Note: the PDK is modified. The flow below ran on IHP SG13G2 with a modified .lib file, in which the cells' delays, pin capacitances and power were randomly rescaled. The results are therefore not those of the original IHP SG13G2. The other PDK files (.lef, .gds, wire RC) are unchanged.

**config.mk**
```make
export PLATFORM = ihp-sg13g2
export DESIGN_NAME = qpu_exu_evt_wbck_queue
export DESIGN_NICKNAME = d
export VERILOG_FILES = /design/src/rtl/qpu_exu_evt_wbck_queue_pkg.sv /design/src/rtl/qpu_gnrl_fifo.sv /design/src/rtl/qpu_exu_evt_wbck_queue.sv
export SDC_FILE = /design/constraint.sdc
export NUM_CORES = 1
export LEC_CHECK = 0
export ABC_CLOCK_PERIOD_IN_PS = 2900
export BUFFER_PORTS_ARGS = -buffer_cell sg13g2_buf_4
export CELL_PAD_IN_SITES_DETAIL_PLACEMENT = 1
export CELL_PAD_IN_SITES_GLOBAL_PLACEMENT = 1
export CORE_MARGIN = 22
export CORE_UTILIZATION = 52
export DETAILED_ROUTE_END_ITERATION = 10
export LIB_FILES = /design/modified/sg13g2_stdcell_typ_1p20V_25C.lib
export PLACE_DENSITY_LB_ADDON = 0.1
export SLEW_MARGIN = 20
export SYNTH_ARGS = -nofsm -noshare
export SYNTH_HDL_FRONTEND = slang
export SYNTH_SLANG_ARGS = --single-unit
```
**constraint.sdc**
```tcl
create_clock -name clk -period 2.9 [get_ports clk]
set_input_delay 0.435 -clock clk [delete_from_list [all_inputs] [get_ports clk]]
set_output_delay 0.435 -clock clk [all_outputs]
set_load 0.02 [all_outputs]
```
**src/rtl/qpu_exu_evt_wbck_queue_pkg.sv**
```systemverilog
`default_nettype none
// ============================================================================
// Module : qpu_exu_evt_wbck_queue_pkg
// Brief  : Shared widths and helpers for the event write-back queue.
// Rev    : 1.0  initial release
// ============================================================================
package qpu_exu_evt_wbck_queue_pkg;

  localparam int QPU_TIME_WIDTH                = 16;
  localparam int QPU_EVENT_WIRE_WIDTH          = 16;
  localparam int QPU_EVENT_NUM                 = 4;
  localparam int QPU_TWO_QUBIT_GATE_LIST_WIDTH = 8;
  localparam int QPU_EVTQ_DEPTH                = 8;

  function automatic int evtq_entry_width(input int evt_w, input int opr_w,
                                          input int tqgl_w, input int time_w);
    return evt_w + opr_w + tqgl_w + time_w;
  endfunction

  // Occupancy counter needs one bit more than the index to represent "full".
  function automatic int evtq_cnt_width(input int depth);
    return $clog2(depth) + 1;
  endfunction

  localparam int QPU_EVTQ_ENTRY_WIDTH =
    evtq_entry_width(QPU_EVENT_WIRE_WIDTH, QPU_EVENT_NUM,
                     QPU_TWO_QUBIT_GATE_LIST_WIDTH, QPU_TIME_WIDTH);

endpackage
`default_nettype wire

```
**src/rtl/qpu_gnrl_fifo.sv**
```systemverilog
`default_nettype none
// ============================================================================
// Module : qpu_gnrl_fifo
// Brief  : Synchronous FIFO with wrap-bit pointers, head exposed combinationally.
// Rev    : 1.0  initial release
// ============================================================================
module qpu_gnrl_fifo
  import qpu_exu_evt_wbck_queue_pkg::*;
#(
  parameter  int DW    = 8,
  parameter  int DEPTH = 8,
  localparam int AW    = $clog2(DEPTH),
  localparam int CW    = evtq_cnt_width(DEPTH)
) (
  input  logic          clk,
  input  logic          rst_n,
  input  logic          flush,
  input  logic          push,
  input  logic [DW-1:0] push_data,
  input  logic          pop,
  output logic [DW-1:0] head_data,
  output logic          full,
  output logic          empty,
  output logic [CW-1:0] cnt
);

  logic [CW-1:0] r_wptr;
  logic [CW-1:0] r_rptr;
  logic [DW-1:0] r_mem [DEPTH];
  logic          w_push_en;
  logic          w_pop_en;

  assign empty     = (r_wptr == r_rptr);
  assign full      = (r_wptr[AW] != r_rptr[AW]) && (r_wptr[AW-1:0] == r_rptr[AW-1:0]);
  assign w_pop_en  = pop & ~empty;
  // A push into a full FIFO is legal only when the head leaves in the same cycle.
  assign w_push_en = push & (~full | w_pop_en);
  assign cnt       = r_wptr - r_rptr;
  assign head_data = r_mem[r_rptr[AW-1:0]];

  always_ff @(posedge clk or negedge rst_n) begin
    if (!rst_n) begin
      r_wptr <= '0;
      r_rptr <= '0;
    end else if (flush) begin
      r_wptr <= '0;
      r_rptr <= '0;
    end else begin
      if (w_push_en) r_wptr <= r_wptr + 1'b1;
      if (w_pop_en)  r_rptr <= r_rptr + 1'b1;
    end
  end

  always_ff @(posedge clk) begin
    if (w_push_en & ~flush) r_mem[r_wptr[AW-1:0]] <= push_data;
  end

endmodule
`default_nettype wire

```
**src/rtl/qpu_exu_evt_wbck_queue.sv**
```systemverilog
`default_nettype none
// ============================================================================
// Module : qpu_exu_evt_wbck_queue
// Brief  : Stamps write-back events with an accumulated time label and
//          releases them when the system timer reaches that label.
// Rev    : 1.0  initial release
// ============================================================================
module qpu_exu_evt_wbck_queue
  import qpu_exu_evt_wbck_queue_pkg::*;
#(
  parameter int TIME_W = QPU_TIME_WIDTH,
  parameter int EVT_W  = QPU_EVENT_WIRE_WIDTH,
  parameter int OPR_W  = QPU_EVENT_NUM,
  parameter int TQGL_W = QPU_TWO_QUBIT_GATE_LIST_WIDTH,
  parameter int DEPTH  = QPU_EVTQ_DEPTH
) (
  input  logic                   clk,
  input  logic                   rst_n,
  input  logic                   flush,
  input  logic                   tmr_en,
  input  logic                   twbck_i_valid,
  output logic                   twbck_i_ready,
  input  logic [TIME_W-1:0]      twbck_i_data,
  input  logic                   ewbck_i_valid,
  output logic                   ewbck_i_ready,
  input  logic [EVT_W-1:0]       ewbck_i_data,
  input  logic [OPR_W-1:0]       ewbck_i_oprand,
  input  logic [TQGL_W-1:0]      ewbck_i_tqgl,
  output logic                   evt_o_valid,
  input  logic                   evt_o_ready,
  output logic [EVT_W-1:0]       evt_o_data,
  output logic [OPR_W-1:0]       evt_o_oprand,
  output logic [TQGL_W-1:0]      evt_o_tqgl,
  output logic [TIME_W-1:0]      evt_o_time,
  output logic [$clog2(DEPTH):0] cnt,
  output logic                   late_err
);

  localparam int ENT_W = evtq_entry_width(EVT_W, OPR_W, TQGL_W, TIME_W);

  logic [TIME_W-1:0] r_acc;
  logic [TIME_W-1:0] r_timer;
  logic              r_late_err;

  logic              w_full;
  logic              w_empty;
  logic              w_pop;
  logic              w_push;
  logic              w_ready;
  logic              w_tfire;
  logic              w_efire;
  logic              w_due;
  logic [TIME_W-1:0] w_acc_next;
  logic [TIME_W-1:0] w_diff;
  logic [ENT_W-1:0]  w_push_ent;
  logic [ENT_W-1:0]  w_head_ent;
  logic [EVT_W-1:0]  w_head_data;
  logic [OPR_W-1:0]  w_head_opr;
  logic [TQGL_W-1:0] w_head_tqgl;
  logic [TIME_W-1:0] w_head_time;

  assign w_ready       = ~w_full | w_pop;
  assign twbck_i_ready = w_ready;
  assign ewbck_i_ready = w_ready;
  assign w_tfire       = twbck_i_valid & w_ready;
  assign w_efire       = ewbck_i_valid & w_ready;

  // The label seen by an event includes a time delta arriving in the same beat.
  assign w_acc_next = r_acc + (w_tfire ? twbck_i_data : '0);
  assign w_push     = w_efire & (|ewbck_i_oprand) & ~flush;
  assign w_push_ent = {ewbck_i_data, ewbck_i_oprand, ewbck_i_tqgl, w_acc_next};

  assign {w_head_data, w_head_opr, w_head_tqgl, w_head_time} = w_head_ent;

  // Wrap-safe comparison: head is due once timer is at or past its label.
  assign w_diff = r_timer - w_head_time;
  assign w_due  = ~w_diff[TIME_W-1];

  assign evt_o_valid  = ~w_empty & w_due;
  assign evt_o_data   = w_empty ? '0 : w_head_data;
  assign evt_o_oprand = w_empty ? '0 : w_head_opr;
  assign evt_o_tqgl   = w_empty ? '0 : w_head_tqgl;
  assign evt_o_time   = w_empty ? '0 : w_head_time;
  assign w_pop        = evt_o_valid & evt_o_ready;
  assign late_err     = r_late_err;

  qpu_gnrl_fifo #(
    .DW    (ENT_W),
    .DEPTH (DEPTH)
  ) u_fifo (
    .clk       (clk),
    .rst_n     (rst_n),
    .flush     (flush),
    .push      (w_push),
    .push_data (w_push_ent),
    .pop       (w_pop),
    .head_data (w_head_ent),
    .full      (w_full),
    .empty     (w_empty),
    .cnt       (cnt)
  );

  always_ff @(posedge clk or negedge rst_n) begin
    if (!rst_n) begin
      r_acc      <= '0;
      r_timer    <= '0;
      r_late_err <= 1'b0;
    end else if (flush) begin
      r_acc      <= '0;
      r_timer    <= '0;
      r_late_err <= 1'b0;
    end else begin
      r_acc <= w_acc_next;
      if (tmr_en) r_timer <= r_timer + 1'b1;
      if (w_pop && (r_timer != w_head_time)) r_late_err <= 1'b1;
    end
  end

endmodule
`default_nettype wire

```
**ihp-sg13g2_excerpts/config.mk**
```make
# Excerpt of ihp-sg13g2/config.mk
# A value set with ?= is a default, which the design's own settings replace.
export DONT_USE_CELLS += \
sg13g2_lgcp_1 \
sg13g2_sighold \
sg13g2_slgcp_1 \
sg13g2_dfrbp_2
export IO_PLACER_V ?= Metal2
export IO_PLACER_H ?= Metal3
export CORE_MARGIN ?= 17.5
export PLACE_DENSITY ?= 0.65
export MIN_ROUTING_LAYER    ?= Metal2
export MAX_ROUTING_LAYER    ?= Metal5
```
**ihp-sg13g2_excerpts/tech.lef**
```lef
# Excerpt of ihp-sg13g2/lef/sg13g2_tech.lef
LAYER Metal1
  TYPE ROUTING ;
  DIRECTION HORIZONTAL ;
  PITCH 0.42 ;
  WIDTH 0.16 ;
END Metal1
LAYER Metal2
  TYPE ROUTING ;
  DIRECTION VERTICAL ;
  PITCH 0.48 ;
  WIDTH 0.20 ;
END Metal2
LAYER Metal3
  TYPE ROUTING ;
  DIRECTION HORIZONTAL ;
  PITCH 0.42 ;
  WIDTH 0.20 ;
END Metal3
LAYER Metal4
  TYPE ROUTING ;
  DIRECTION VERTICAL ;
  PITCH 0.48 ;
  WIDTH 0.20 ;
END Metal4
LAYER Metal5
  TYPE ROUTING ;
  DIRECTION HORIZONTAL ;
  PITCH 0.42 ;
  WIDTH 0.20 ;
END Metal5
# Excerpt of ihp-sg13g2/lef/sg13g2_stdcell.lef
SITE CoreSite
  CLASS CORE ;
  SIZE 0.48 BY 3.78 ;
END CoreSite
```
**ihp-sg13g2_excerpts/setRC.tcl**
```tcl
# Excerpt of ihp-sg13g2/setRC.tcl
# kohm/um and pF/um, for estimates until the routed wires are extracted.
set_layer_rc -layer Metal2 -resistance 2.53519E-03 -capacitance 1.69121E-04
set_layer_rc -layer Metal3 -resistance 1.54329E-03 -capacitance 1.82832E-04
set_layer_rc -layer Metal4 -resistance 6.31424E-04 -capacitance 1.66454E-04
set_layer_rc -layer Metal5 -resistance 6.84051E-04 -capacitance 8.57431E-05
set_wire_rc -signal -resistance 2.07259E-03 -capacitance 1.73072E-04
set_wire_rc -clock -resistance 2.48603E-03 -capacitance 1.44812E-04
```
**ihp-sg13g2_excerpts/modified/cells.lib**
```liberty
/* Modified .lib (not the original IHP SG13G2 values) */
/* Excerpt of the modified library that the flow read. It holds, for a selection of cell families,
   the type with the most instances after synthesis. Some cells of the worst setup path after layout
   are included. Delay tables are given for some arcs of that path, cut to the rows and columns near
   its slews and loads. Where several tables fit an arc's edges, the slowest sets its delay; tables
   that set no delay on this path are left out. Further tables are examples, with their first few
   index points only. Other cells, attributes and tables are omitted. */
/* /design/modified/sg13g2_stdcell_typ_1p20V_25C.lib (modified) */
library (sg13g2_stdcell_typ_1p20V_25C) {
  delay_model : table_lookup;
  capacitive_load_unit (1,pf);
  leakage_power_unit : "1pW";
  time_unit : "1ns";
  voltage_unit : "1V";
  nom_voltage : 1.2;
  power_lut_template (POWER_7x7ds1) {
    variable_1 : input_transition_time;
    variable_2 : total_output_net_capacitance;
  }
  lu_table_template (TIMING_DELAY_7x7ds1) {
    variable_1 : input_net_transition;
    variable_2 : total_output_net_capacitance;
  }
  power_lut_template (passive_POWER_7x1ds1) {
    variable_1 : input_transition_time;
  }
  cell (sg13g2_a21o_1) {
    area : 12.7008;
    pin (X) {
      direction : "output";
      function : "((A1*A2)+B1)";
      timing () {
        related_pin : "A2";
        timing_sense : positive_unate;
        timing_type : combinational;
        when : "!B1";
        cell_rise (TIMING_DELAY_7x7ds1) {
          index_1 ("0.0186, 0.0966");
          index_2 ("0.001, 0.0234");
          values ( \
            "0.0677527, 0.124222", \
            "0.0943288, 0.151138" \
          );
        }
      }
    }
    pin (A1) {
      direction : "input";
      capacitance : 0.00298934;
    }
    pin (A2) {
      direction : "input";
      capacitance : 0.00308807;
    }
    pin (B1) {
      direction : "input";
      capacitance : 0.00289479;
    }
  }
  cell (sg13g2_a21oi_1) {
    area : 9.072;
    cell_leakage_power : 129.359;
    pin (Y) {
      direction : "output";
      function : "!((A1*A2)+B1)";
    }
    pin (A1) {
      direction : "input";
      capacitance : 0.00331531;
    }
    pin (A2) {
      direction : "input";
      capacitance : 0.00335444;
    }
    pin (B1) {
      direction : "input";
      capacitance : 0.00316612;
    }
  }
  cell (sg13g2_and2_1) {
    area : 9.072;
    cell_leakage_power : 149.995;
    pin (X) {
      direction : "output";
      function : "(A*B)";
      timing () {
        related_pin : "B";
        timing_sense : positive_unate;
        timing_type : combinational;
        cell_rise (TIMING_DELAY_7x7ds1) {
          index_1 ("0.0966, 0.174, 0.3294");
          index_2 ("0.001, 0.0234");
          values ( \
            "0.090586, 0.152558", \
            "0.109345, 0.172384", \
            "0.136405, 0.20169" \
          );
        }
      }
    }
    pin (A) {
      direction : "input";
      capacitance : 0.00302565;
    }
    pin (B) {
      direction : "input";
      capacitance : 0.00301798;
    }
  }
  cell (sg13g2_buf_1) {
    area : 7.2576;
    cell_leakage_power : 191.952;
    pin (X) {
      direction : "output";
      function : "A";
      timing () {
        related_pin : "A";
        timing_sense : positive_unate;
        timing_type : combinational;
        cell_fall (TIMING_DELAY_7x7ds1) {
          index_1 ("0.0186, 0.0966, 0.174");
          index_2 ("0.001, 0.0234, 0.039");
          values ( \
            "0.0495364, 0.101418, 0.134208", \
            "0.0803524, 0.133608, 0.16646", \
            "0.0990957, 0.153656, 0.186611" \
          );
        }
      }
      internal_power () {
        related_pin : "A";
        rise_power (POWER_7x7ds1) {
          index_1 ("0.0186, 0.0966, 0.174");
          index_2 ("0.001, 0.0234");
          values ( \
            "0.00611443, 0.00655313", \
            "0.00582406, 0.00618365", \
            "0.00586471, 0.0061285" \
          );
        }
      }
    }
    pin (A) {
      direction : "input";
      capacitance : 0.00187861;
    }
  }
  cell (sg13g2_dfrbpq_1) {
    area : 48.9888;
    cell_leakage_power : 796.405;
    pin (Q) {
      direction : "output";
      function : "IQ";
    }
    pin (CLK) {
      direction : "input";
      capacitance : 0.00246502;
      internal_power () {
        rise_power (passive_POWER_7x1ds1) {
          index_1 ("0.0186, 0.0966, 0.174");
          values ( \
            "0.0131457, 0.012686, 0.0127174" \
          );
        }
      }
    }
    pin (D) {
      direction : "input";
      capacitance : 0.00126346;
    }
    pin (RESET_B) {
      direction : "input";
      capacitance : 0.00452713;
    }
    ff (IQ,IQN) {
      clear : "RESET_B'";
      clocked_on : "CLK";
      next_state : "D";
    }
  }
  cell (sg13g2_dfrbpq_2) {
    area : 50.8032;
    pin (Q) {
      direction : "output";
      function : "IQ";
      timing () {
        related_pin : "CLK";
        timing_sense : non_unate;
        timing_type : rising_edge;
        cell_rise (TIMING_DELAY_7x7ds1) {
          index_1 ("0.0186, 0.0966");
          index_2 ("0.0468, 0.078");
          values ( \
            "0.232068, 0.27432", \
            "0.268481, 0.310702" \
          );
        }
      }
    }
    pin (CLK) {
      direction : "input";
      capacitance : 0.00247336;
    }
    pin (D) {
      direction : "input";
      capacitance : 0.00126672;
    }
    pin (RESET_B) {
      direction : "input";
      capacitance : 0.00456634;
    }
    ff (IQ,IQN) {
      clear : "RESET_B'";
      clocked_on : "CLK";
      next_state : "D";
    }
  }
  cell (sg13g2_inv_1) {
    area : 5.4432;
    cell_leakage_power : 69.3035;
    pin (Y) {
      direction : "output";
      function : "!(A)";
      timing () {
        related_pin : "A";
        timing_sense : negative_unate;
        timing_type : combinational;
        cell_rise (TIMING_DELAY_7x7ds1) {
          index_1 ("0.0186, 0.0966");
          index_2 ("0.001, 0.0234, 0.039");
          values ( \
            "0.0211816, 0.0874438, 0.131981", \
            "0.0410284, 0.1312, 0.177512" \
          );
        }
      }
    }
    pin (A) {
      direction : "input";
      capacitance : 0.0026954;
    }
  }
  cell (sg13g2_mux2_1) {
    area : 18.144;
    cell_leakage_power : 241.412;
    pin (X) {
      direction : "output";
      function : "(!S*A0)+(S*A1)";
      timing () {
        related_pin : "A1";
        timing_sense : positive_unate;
        timing_type : combinational;
        cell_fall (TIMING_DELAY_7x7ds1) {
          index_1 ("0.0186, 0.0966, 0.174");
          index_2 ("0.001, 0.0234, 0.039");
          values ( \
            "0.0678954, 0.120238, 0.146499", \
            "0.0900725, 0.143106, 0.169504", \
            "0.106889, 0.16141, 0.188001" \
          );
        }
      }
      internal_power () {
        related_pin : "S";
        rise_power (POWER_7x7ds1) {
          index_1 ("0.0186, 0.0966");
          index_2 ("0.001, 0.0234");
          values ( \
            "0.0151582, 0.0157938", \
            "0.0150057, 0.015609" \
          );
        }
      }
    }
    pin (A0) {
      direction : "input";
      capacitance : 0.00250249;
    }
    pin (A1) {
      direction : "input";
      capacitance : 0.00259615;
    }
    pin (S) {
      direction : "input";
      capacitance : 0.00454528;
    }
  }
  cell (sg13g2_nand2_1) {
    area : 7.2576;
    cell_leakage_power : 102.369;
    pin (Y) {
      direction : "output";
      function : "!(A*B)";
    }
    pin (A) {
      direction : "input";
      capacitance : 0.00352083;
    }
    pin (B) {
      direction : "input";
      capacitance : 0.00363331;
    }
  }
  cell (sg13g2_nand4_1) {
    area : 10.8864;
    pin (Y) {
      direction : "output";
      function : "!(A*B*C*D)";
      timing () {
        related_pin : "C";
        timing_sense : negative_unate;
        timing_type : combinational;
        cell_fall (TIMING_DELAY_7x7ds1) {
          index_1 ("0.0186, 0.0966");
          index_2 ("0.001, 0.0234, 0.039");
          values ( \
            "0.0926519, 0.300823, 0.444157", \
            "0.122663, 0.335909, 0.47973" \
          );
        }
      }
    }
    pin (A) {
      direction : "input";
      capacitance : 0.00350266;
    }
    pin (B) {
      direction : "input";
      capacitance : 0.00367261;
    }
    pin (C) {
      direction : "input";
      capacitance : 0.00369547;
    }
    pin (D) {
      direction : "input";
      capacitance : 0.00365919;
    }
  }
  cell (sg13g2_nor2_1) {
    area : 7.2576;
    cell_leakage_power : 92.0451;
    pin (Y) {
      direction : "output";
      function : "!(A+B)";
      timing () {
        related_pin : "A";
        timing_sense : negative_unate;
        timing_type : combinational;
        cell_rise (TIMING_DELAY_7x7ds1) {
          index_1 ("0.0186, 0.0966");
          index_2 ("0.001, 0.0234, 0.039");
          values ( \
            "0.0528544, 0.217875, 0.330997", \
            "0.0826694, 0.25709, 0.370592" \
          );
        }
      }
    }
    pin (A) {
      direction : "input";
      capacitance : 0.00288865;
    }
    pin (B) {
      direction : "input";
      capacitance : 0.00277311;
    }
  }
  cell (sg13g2_o21ai_1) {
    area : 9.072;
    cell_leakage_power : 200.091;
    pin (Y) {
      direction : "output";
      function : "!((A1+A2)*B1)";
      timing () {
        related_pin : "A1";
        timing_sense : negative_unate;
        timing_type : combinational;
        cell_rise (TIMING_DELAY_7x7ds1) {
          index_1 ("0.0186, 0.0966, 0.174");
          index_2 ("0.001, 0.0234");
          values ( \
            "0.0528048, 0.176665", \
            "0.0753252, 0.202265", \
            "0.0899684, 0.224174" \
          );
        }
      }
    }
    pin (A1) {
      direction : "input";
      capacitance : 0.00320297;
    }
    pin (A2) {
      direction : "input";
      capacitance : 0.00317357;
    }
    pin (B1) {
      direction : "input";
      capacitance : 0.00304915;
    }
  }
  cell (sg13g2_or2_1) {
    area : 9.072;
    cell_leakage_power : 201.066;
    pin (X) {
      direction : "output";
      function : "(A+B)";
      timing () {
        related_pin : "A";
        timing_sense : positive_unate;
        timing_type : combinational;
        cell_rise (TIMING_DELAY_7x7ds1) {
          index_1 ("0.0186, 0.0966, 0.174");
          index_2 ("0.001, 0.0234");
          values ( \
            "0.062567, 0.135799", \
            "0.103819, 0.177631", \
            "0.130422, 0.205199" \
          );
        }
      }
    }
    pin (A) {
      direction : "input";
      capacitance : 0.00246875;
    }
    pin (B) {
      direction : "input";
      capacitance : 0.00229712;
    }
  }
  cell (sg13g2_tiehi) {
    area : 7.2576;
    cell_leakage_power : 55.1628;
    pin (L_HI) {
      direction : "output";
      function : "1";
    }
  }
  cell (sg13g2_xnor2_1) {
    area : 14.5152;
    cell_leakage_power : 204.505;
    pin (Y) {
      direction : "output";
      function : "!(A^B)";
      timing () {
        related_pin : "B";
        timing_sense : non_unate;
        timing_type : combinational;
        cell_rise (TIMING_DELAY_7x7ds1) {
          index_1 ("0.0186, 0.0966");
          index_2 ("0.001, 0.0234");
          values ( \
            "0.0372406, 0.142366", \
            "0.0595969, 0.170816" \
          );
        }
      }
    }
    pin (A) {
      direction : "input";
      capacitance : 0.0047223;
    }
    pin (B) {
      direction : "input";
      capacitance : 0.00427418;
    }
  }
}
```
Results with the modified .lib:
# Use of the excerpt's cells after synthesis
# synth_cell_usage
cell_type	n	total_area_um2
dfrbpq_1	393	19252.6
mux2_1	393	7130.6
buf_1	106	769.3
nor2_1	75	544.3
xnor2_1	53	769.3
a21oi_1	48	435.5
inv_1	38	206.8
o21ai_1	33	299.4
nand2_1	28	203.2
and2_1	11	99.8
or2_1	10	90.7
nand4_1	9	98.0
a21o_1	7	88.9
tiehi	1	7.3
types not in the excerpt (22)	313	6237.6
all cells	1518	36233.3

# Cell delays on the worst setup path of the routed design
# With extracted wires. A load is pins plus wire; the timer also models wire resistance, so a delay can differ from the table's value at that load.
# layout_launch
path_type	reg-to-output
launch_clk_at_ns	0.3038
# layout_path_arcs
cell_type	arc	edge_in_out	wire_delay_in_ns	input_slew_ns	fanout	load_pF	cell_delay_ns
dfrbpq_2	CLK -> Q	rise -> rise	0.0000	0.0237	8	0.0712	0.2669
buf_2	A -> X	rise -> rise	0.0014	0.1462	8	0.0656	0.1948
mux4_1	S0 -> X	rise -> fall	0.0004	0.1320	1	0.0087	0.1916
mux2_1	A1 -> X	fall -> fall	0.0001	0.0384	4	0.0327	0.1411
xnor2_1	B -> Y	fall -> rise	0.0012	0.0823	1	0.0052	0.0762
nand4_1	C -> Y	rise -> fall	0.0000	0.0654	1	0.0049	0.1471
buf_1	A -> X	fall -> fall	0.0000	0.1119	2	0.0109	0.1076
buf_1	A -> X	fall -> fall	0.0001	0.0417	2	0.0087	0.0765
buf_1	A -> X	fall -> fall	0.0001	0.0340	1	0.0069	0.0694
o21ai_1	A1 -> Y	fall -> rise	0.0001	0.0291	2	0.0096	0.1035
and2_1	B -> X	rise -> rise	0.0001	0.1008	4	0.0214	0.1479
a21o_1	A2 -> X	rise -> rise	0.0002	0.0864	3	0.0201	0.1392
nand2_2	A -> Y	rise -> fall	0.0001	0.0746	3	0.0238	0.1167
buf_1	A -> X	fall -> fall	0.0006	0.1296	2	0.0164	0.1252
buf_4	A -> X	fall -> fall	0.0003	0.0574	1	0.0266	0.0927
# layout_capture
t_arrival_ns	2.3056
required_time_ns	2.4650
slack_ns	0.1594

Results with the modified .lib:
==> impl_metrics.yaml <==
cts:
  cts_hold_buf: 0
  cts_max_path_buffers: 3
  clk_pin_slew_ns: 0.02
  cts-root-buf: "buf_8"
  clkLatencyLatePin_ns: 0.31
  cts_made_buffers: 59
  cts_tree: "done"
  clock_sinks: 393
  htreeDepth: 3
drt:
  ant_nets: 0
  dr_wl_metal3_um: 30400
  metal2_length_um: 36900
  wire_per_inst_um: 33.1
  vias_per_cell: 5.94
  drt_iter0_drc: 481
  vias: 12200
  dr_wl_metal4_um: 538
  wl_um: 67900
  drtPass1Iterations: 4
  route.detailed.drc: 0
worst_setup_path:
  crit_path_start_kind: "register"
  arrival_ns: 2.31
  r2r_start: "u_fifo.r_rptr[0]"
  worstPathRequired_ns: 2.47
  critPathKind: "reg2out"
  startpoint: "u_fifo.r_rptr[0]"
  cp_max_fo: 8
  endpoint_kind: "output port"
min_path:
  hold_start: "u_fifo.r_mem[6][15]"
  hold_class: "reg2reg"
sta:
  timing.final.ws_setup_ns: 0.159
  max-slew-margin-rel_pct: 76.5
  drv_fanout: 0
  hold_violations: 0
  final-setup-viol-count: 0
  finalMaxSlewViolations: 0
  fin_crit_sh_pct: 94.5
  period_needed_ns: 2.74
  clock.fmax_ghz: 0.365
  tightest_slew_ns: 0.590
  skew_ns: 0.0135
pwr:
  power_density_mw_per_mm2: 429
  peakVddDrop_mv: 4.28
  total_leakage_power_nw: 1930
final_layout:
  areaGrowthSynthToFinish_pct: 16.8
  final_cell_mix: "mux2_1 (393), dfrbpq_1 (390), tiehi (352)"
  final_common_cell: "mux2_1"
  multi_input_area_mm2: 0.0145
  final_area_mm2: 0.0423
  regArea_mm2: 0.0193
  final_layout_size_suffix_gt1_share_pct: 10.6
  fill_cells: 3871
  fin_nets: 2097
  antenna_cells: 0
  finalNonFillerCells: 2052
place:
  place_area_mm2: 0.0394
  preCtsSetupSlack_ns: -0.0135
  place_congestion: 0.488
  io_buffers: 102
  dpl.cell_count: 1974
  hpwl_um: 51200
grt:
  overflow: 0
  grt_pass1_vias: 13900
  track_usage_pct: 9.36
  antenna_found_initial: 0
  grt_max_degree: 9
  grt_pass1_wl_um: 103000
synth:
  ys_ff_latch: 393
  ys_warn_count: 1
  syn_area_per_cell_um2: 23.9
  synthCells: 1518
  netlist_area_mm2: 0.0362
  yosysSeqAreaShare_pct: 53.1
  synthFlopType: "dfrbpq_1"
  ys_types: 36
floorplanning:
  initial_core_util_pct: 52.7
  die_w_um: 308
  fp.coreArea_mm2: 0.0687
  die_h_um: 308
  io_pins: 103
  n_tap_cell: 0
  rows: 69
  die_area_mm2: 0.0948
run_status:
  status: "finished, final reports clean"
job:
  maxCapViolations: 0
## cell type report
type,count,area share [%]
Sequential cell,393,45.5
Multi-Input combinational cell,903,34.2
Timing Repair Buffer,299,7.12
Clock buffer,66,6.61
Tie cell,352,6.03
Inverter,38,0.489
Clock inverter,1,0.0129
## registers in the layout (all words and copies together) (netlist names)
signal         cells
late_err           1
r_acc             16
r_timer           16
u_fifo.r_mem     352
u_fifo.r_rptr      4
u_fifo.r_wptr      4
## per-layer routing
layer   global-route usage, %  part of all wire (%)
Metal2                   22.9                    54
Metal3                   15.3                    45
Metal5                      0                     0
Metal4                 0.0136                  0.79
## through the flow
stage               power (mW)  util, %  setup TNS, ns  hold slack, ns
CTS                       18.2     61.4              0           0.273
detailed placement        13.4     57.3        -0.0645           0.266
global placement          13.4     57.3              0           0.265
finish                    18.2     61.6              0           0.271
global route              18.7     61.6        -0.0334           0.262
floorplan                 12.7        -              0           0.257
## power by group
group          switching, mW  internal [mW]  total, mW
combinational           1.26           2.01       3.27
clock                   1.45           3.28       4.73
sequential             0.277           9.88       10.2
total                   2.99           15.2       18.2
## synthesized netlist by cell type, types with 12 or more instances
library cell,number,area share (%)
inv_1,38,0.57
buf_8,12,0.78
nor2b_1,64,1.6
nand3_1,13,0.33
nor2_1,75,1.5
buf_4,24,0.96
nand2_1,28,0.56
xor2_1,17,0.68
o21ai_1,33,0.83
mux2_1,393,20
xnor2_1,53,2.1
a21oi_1,48,1.2
buf_2,27,0.68
buf_16,14,1.8
dfrbpq_1,393,53
buf_1,106,2.1
mux4_1,80,8.4
## kinds of logic after synthesis
logic type                synth area share (%)
other                                   0.0200
muxes                                     28.1
AOI/OAI and AO/OA                         2.99
xor gates and xnor gates                  2.80
DFF                                       53.1
buffers and inverters                     6.87
and+or+nand+nor                           6.09
## worst paths after layout
check,to,slack (ns),cells past startpoint
worst max-delay path,twbck_i_ready,0.16,14
worst min-delay path,u_fifo.r_mem[6][15],0.27,1
worst max register to register,u_fifo.r_mem[3][40],0.19,17
worst min register to register,u_fifo.r_mem[6][15],0.27,1
max in group asynchronous,r_timer[0],1.92,4
min in group asynchronous,r_acc[8],0.31,1
## worst max-delay path: stages (launching register included)
cell      delay [ns]
dfrbpq_2        0.27
buf_2           0.19
mux4_1          0.19
mux2_1          0.14
xnor2_1         0.08
nand4_1         0.15
buf_1           0.11
buf_1           0.08
buf_1           0.07
o21ai_1         0.10
and2_1          0.15
a21o_1          0.14
nand2_2         0.12
buf_1           0.13
buf_4           0.09
## timing repair
| item | 4_1_cts | 5_1_grt |
|---|---|---|
| setup buffers | 0 | 11 |
| gates resized for setup | 5 | 12 |
| hold endpoints to repair | 0 | 0 |
| pin swaps | 0 | 4 |
| endpoints found under the setup margin | 131 | 225 |
Power figures use the tool's default switching activity.
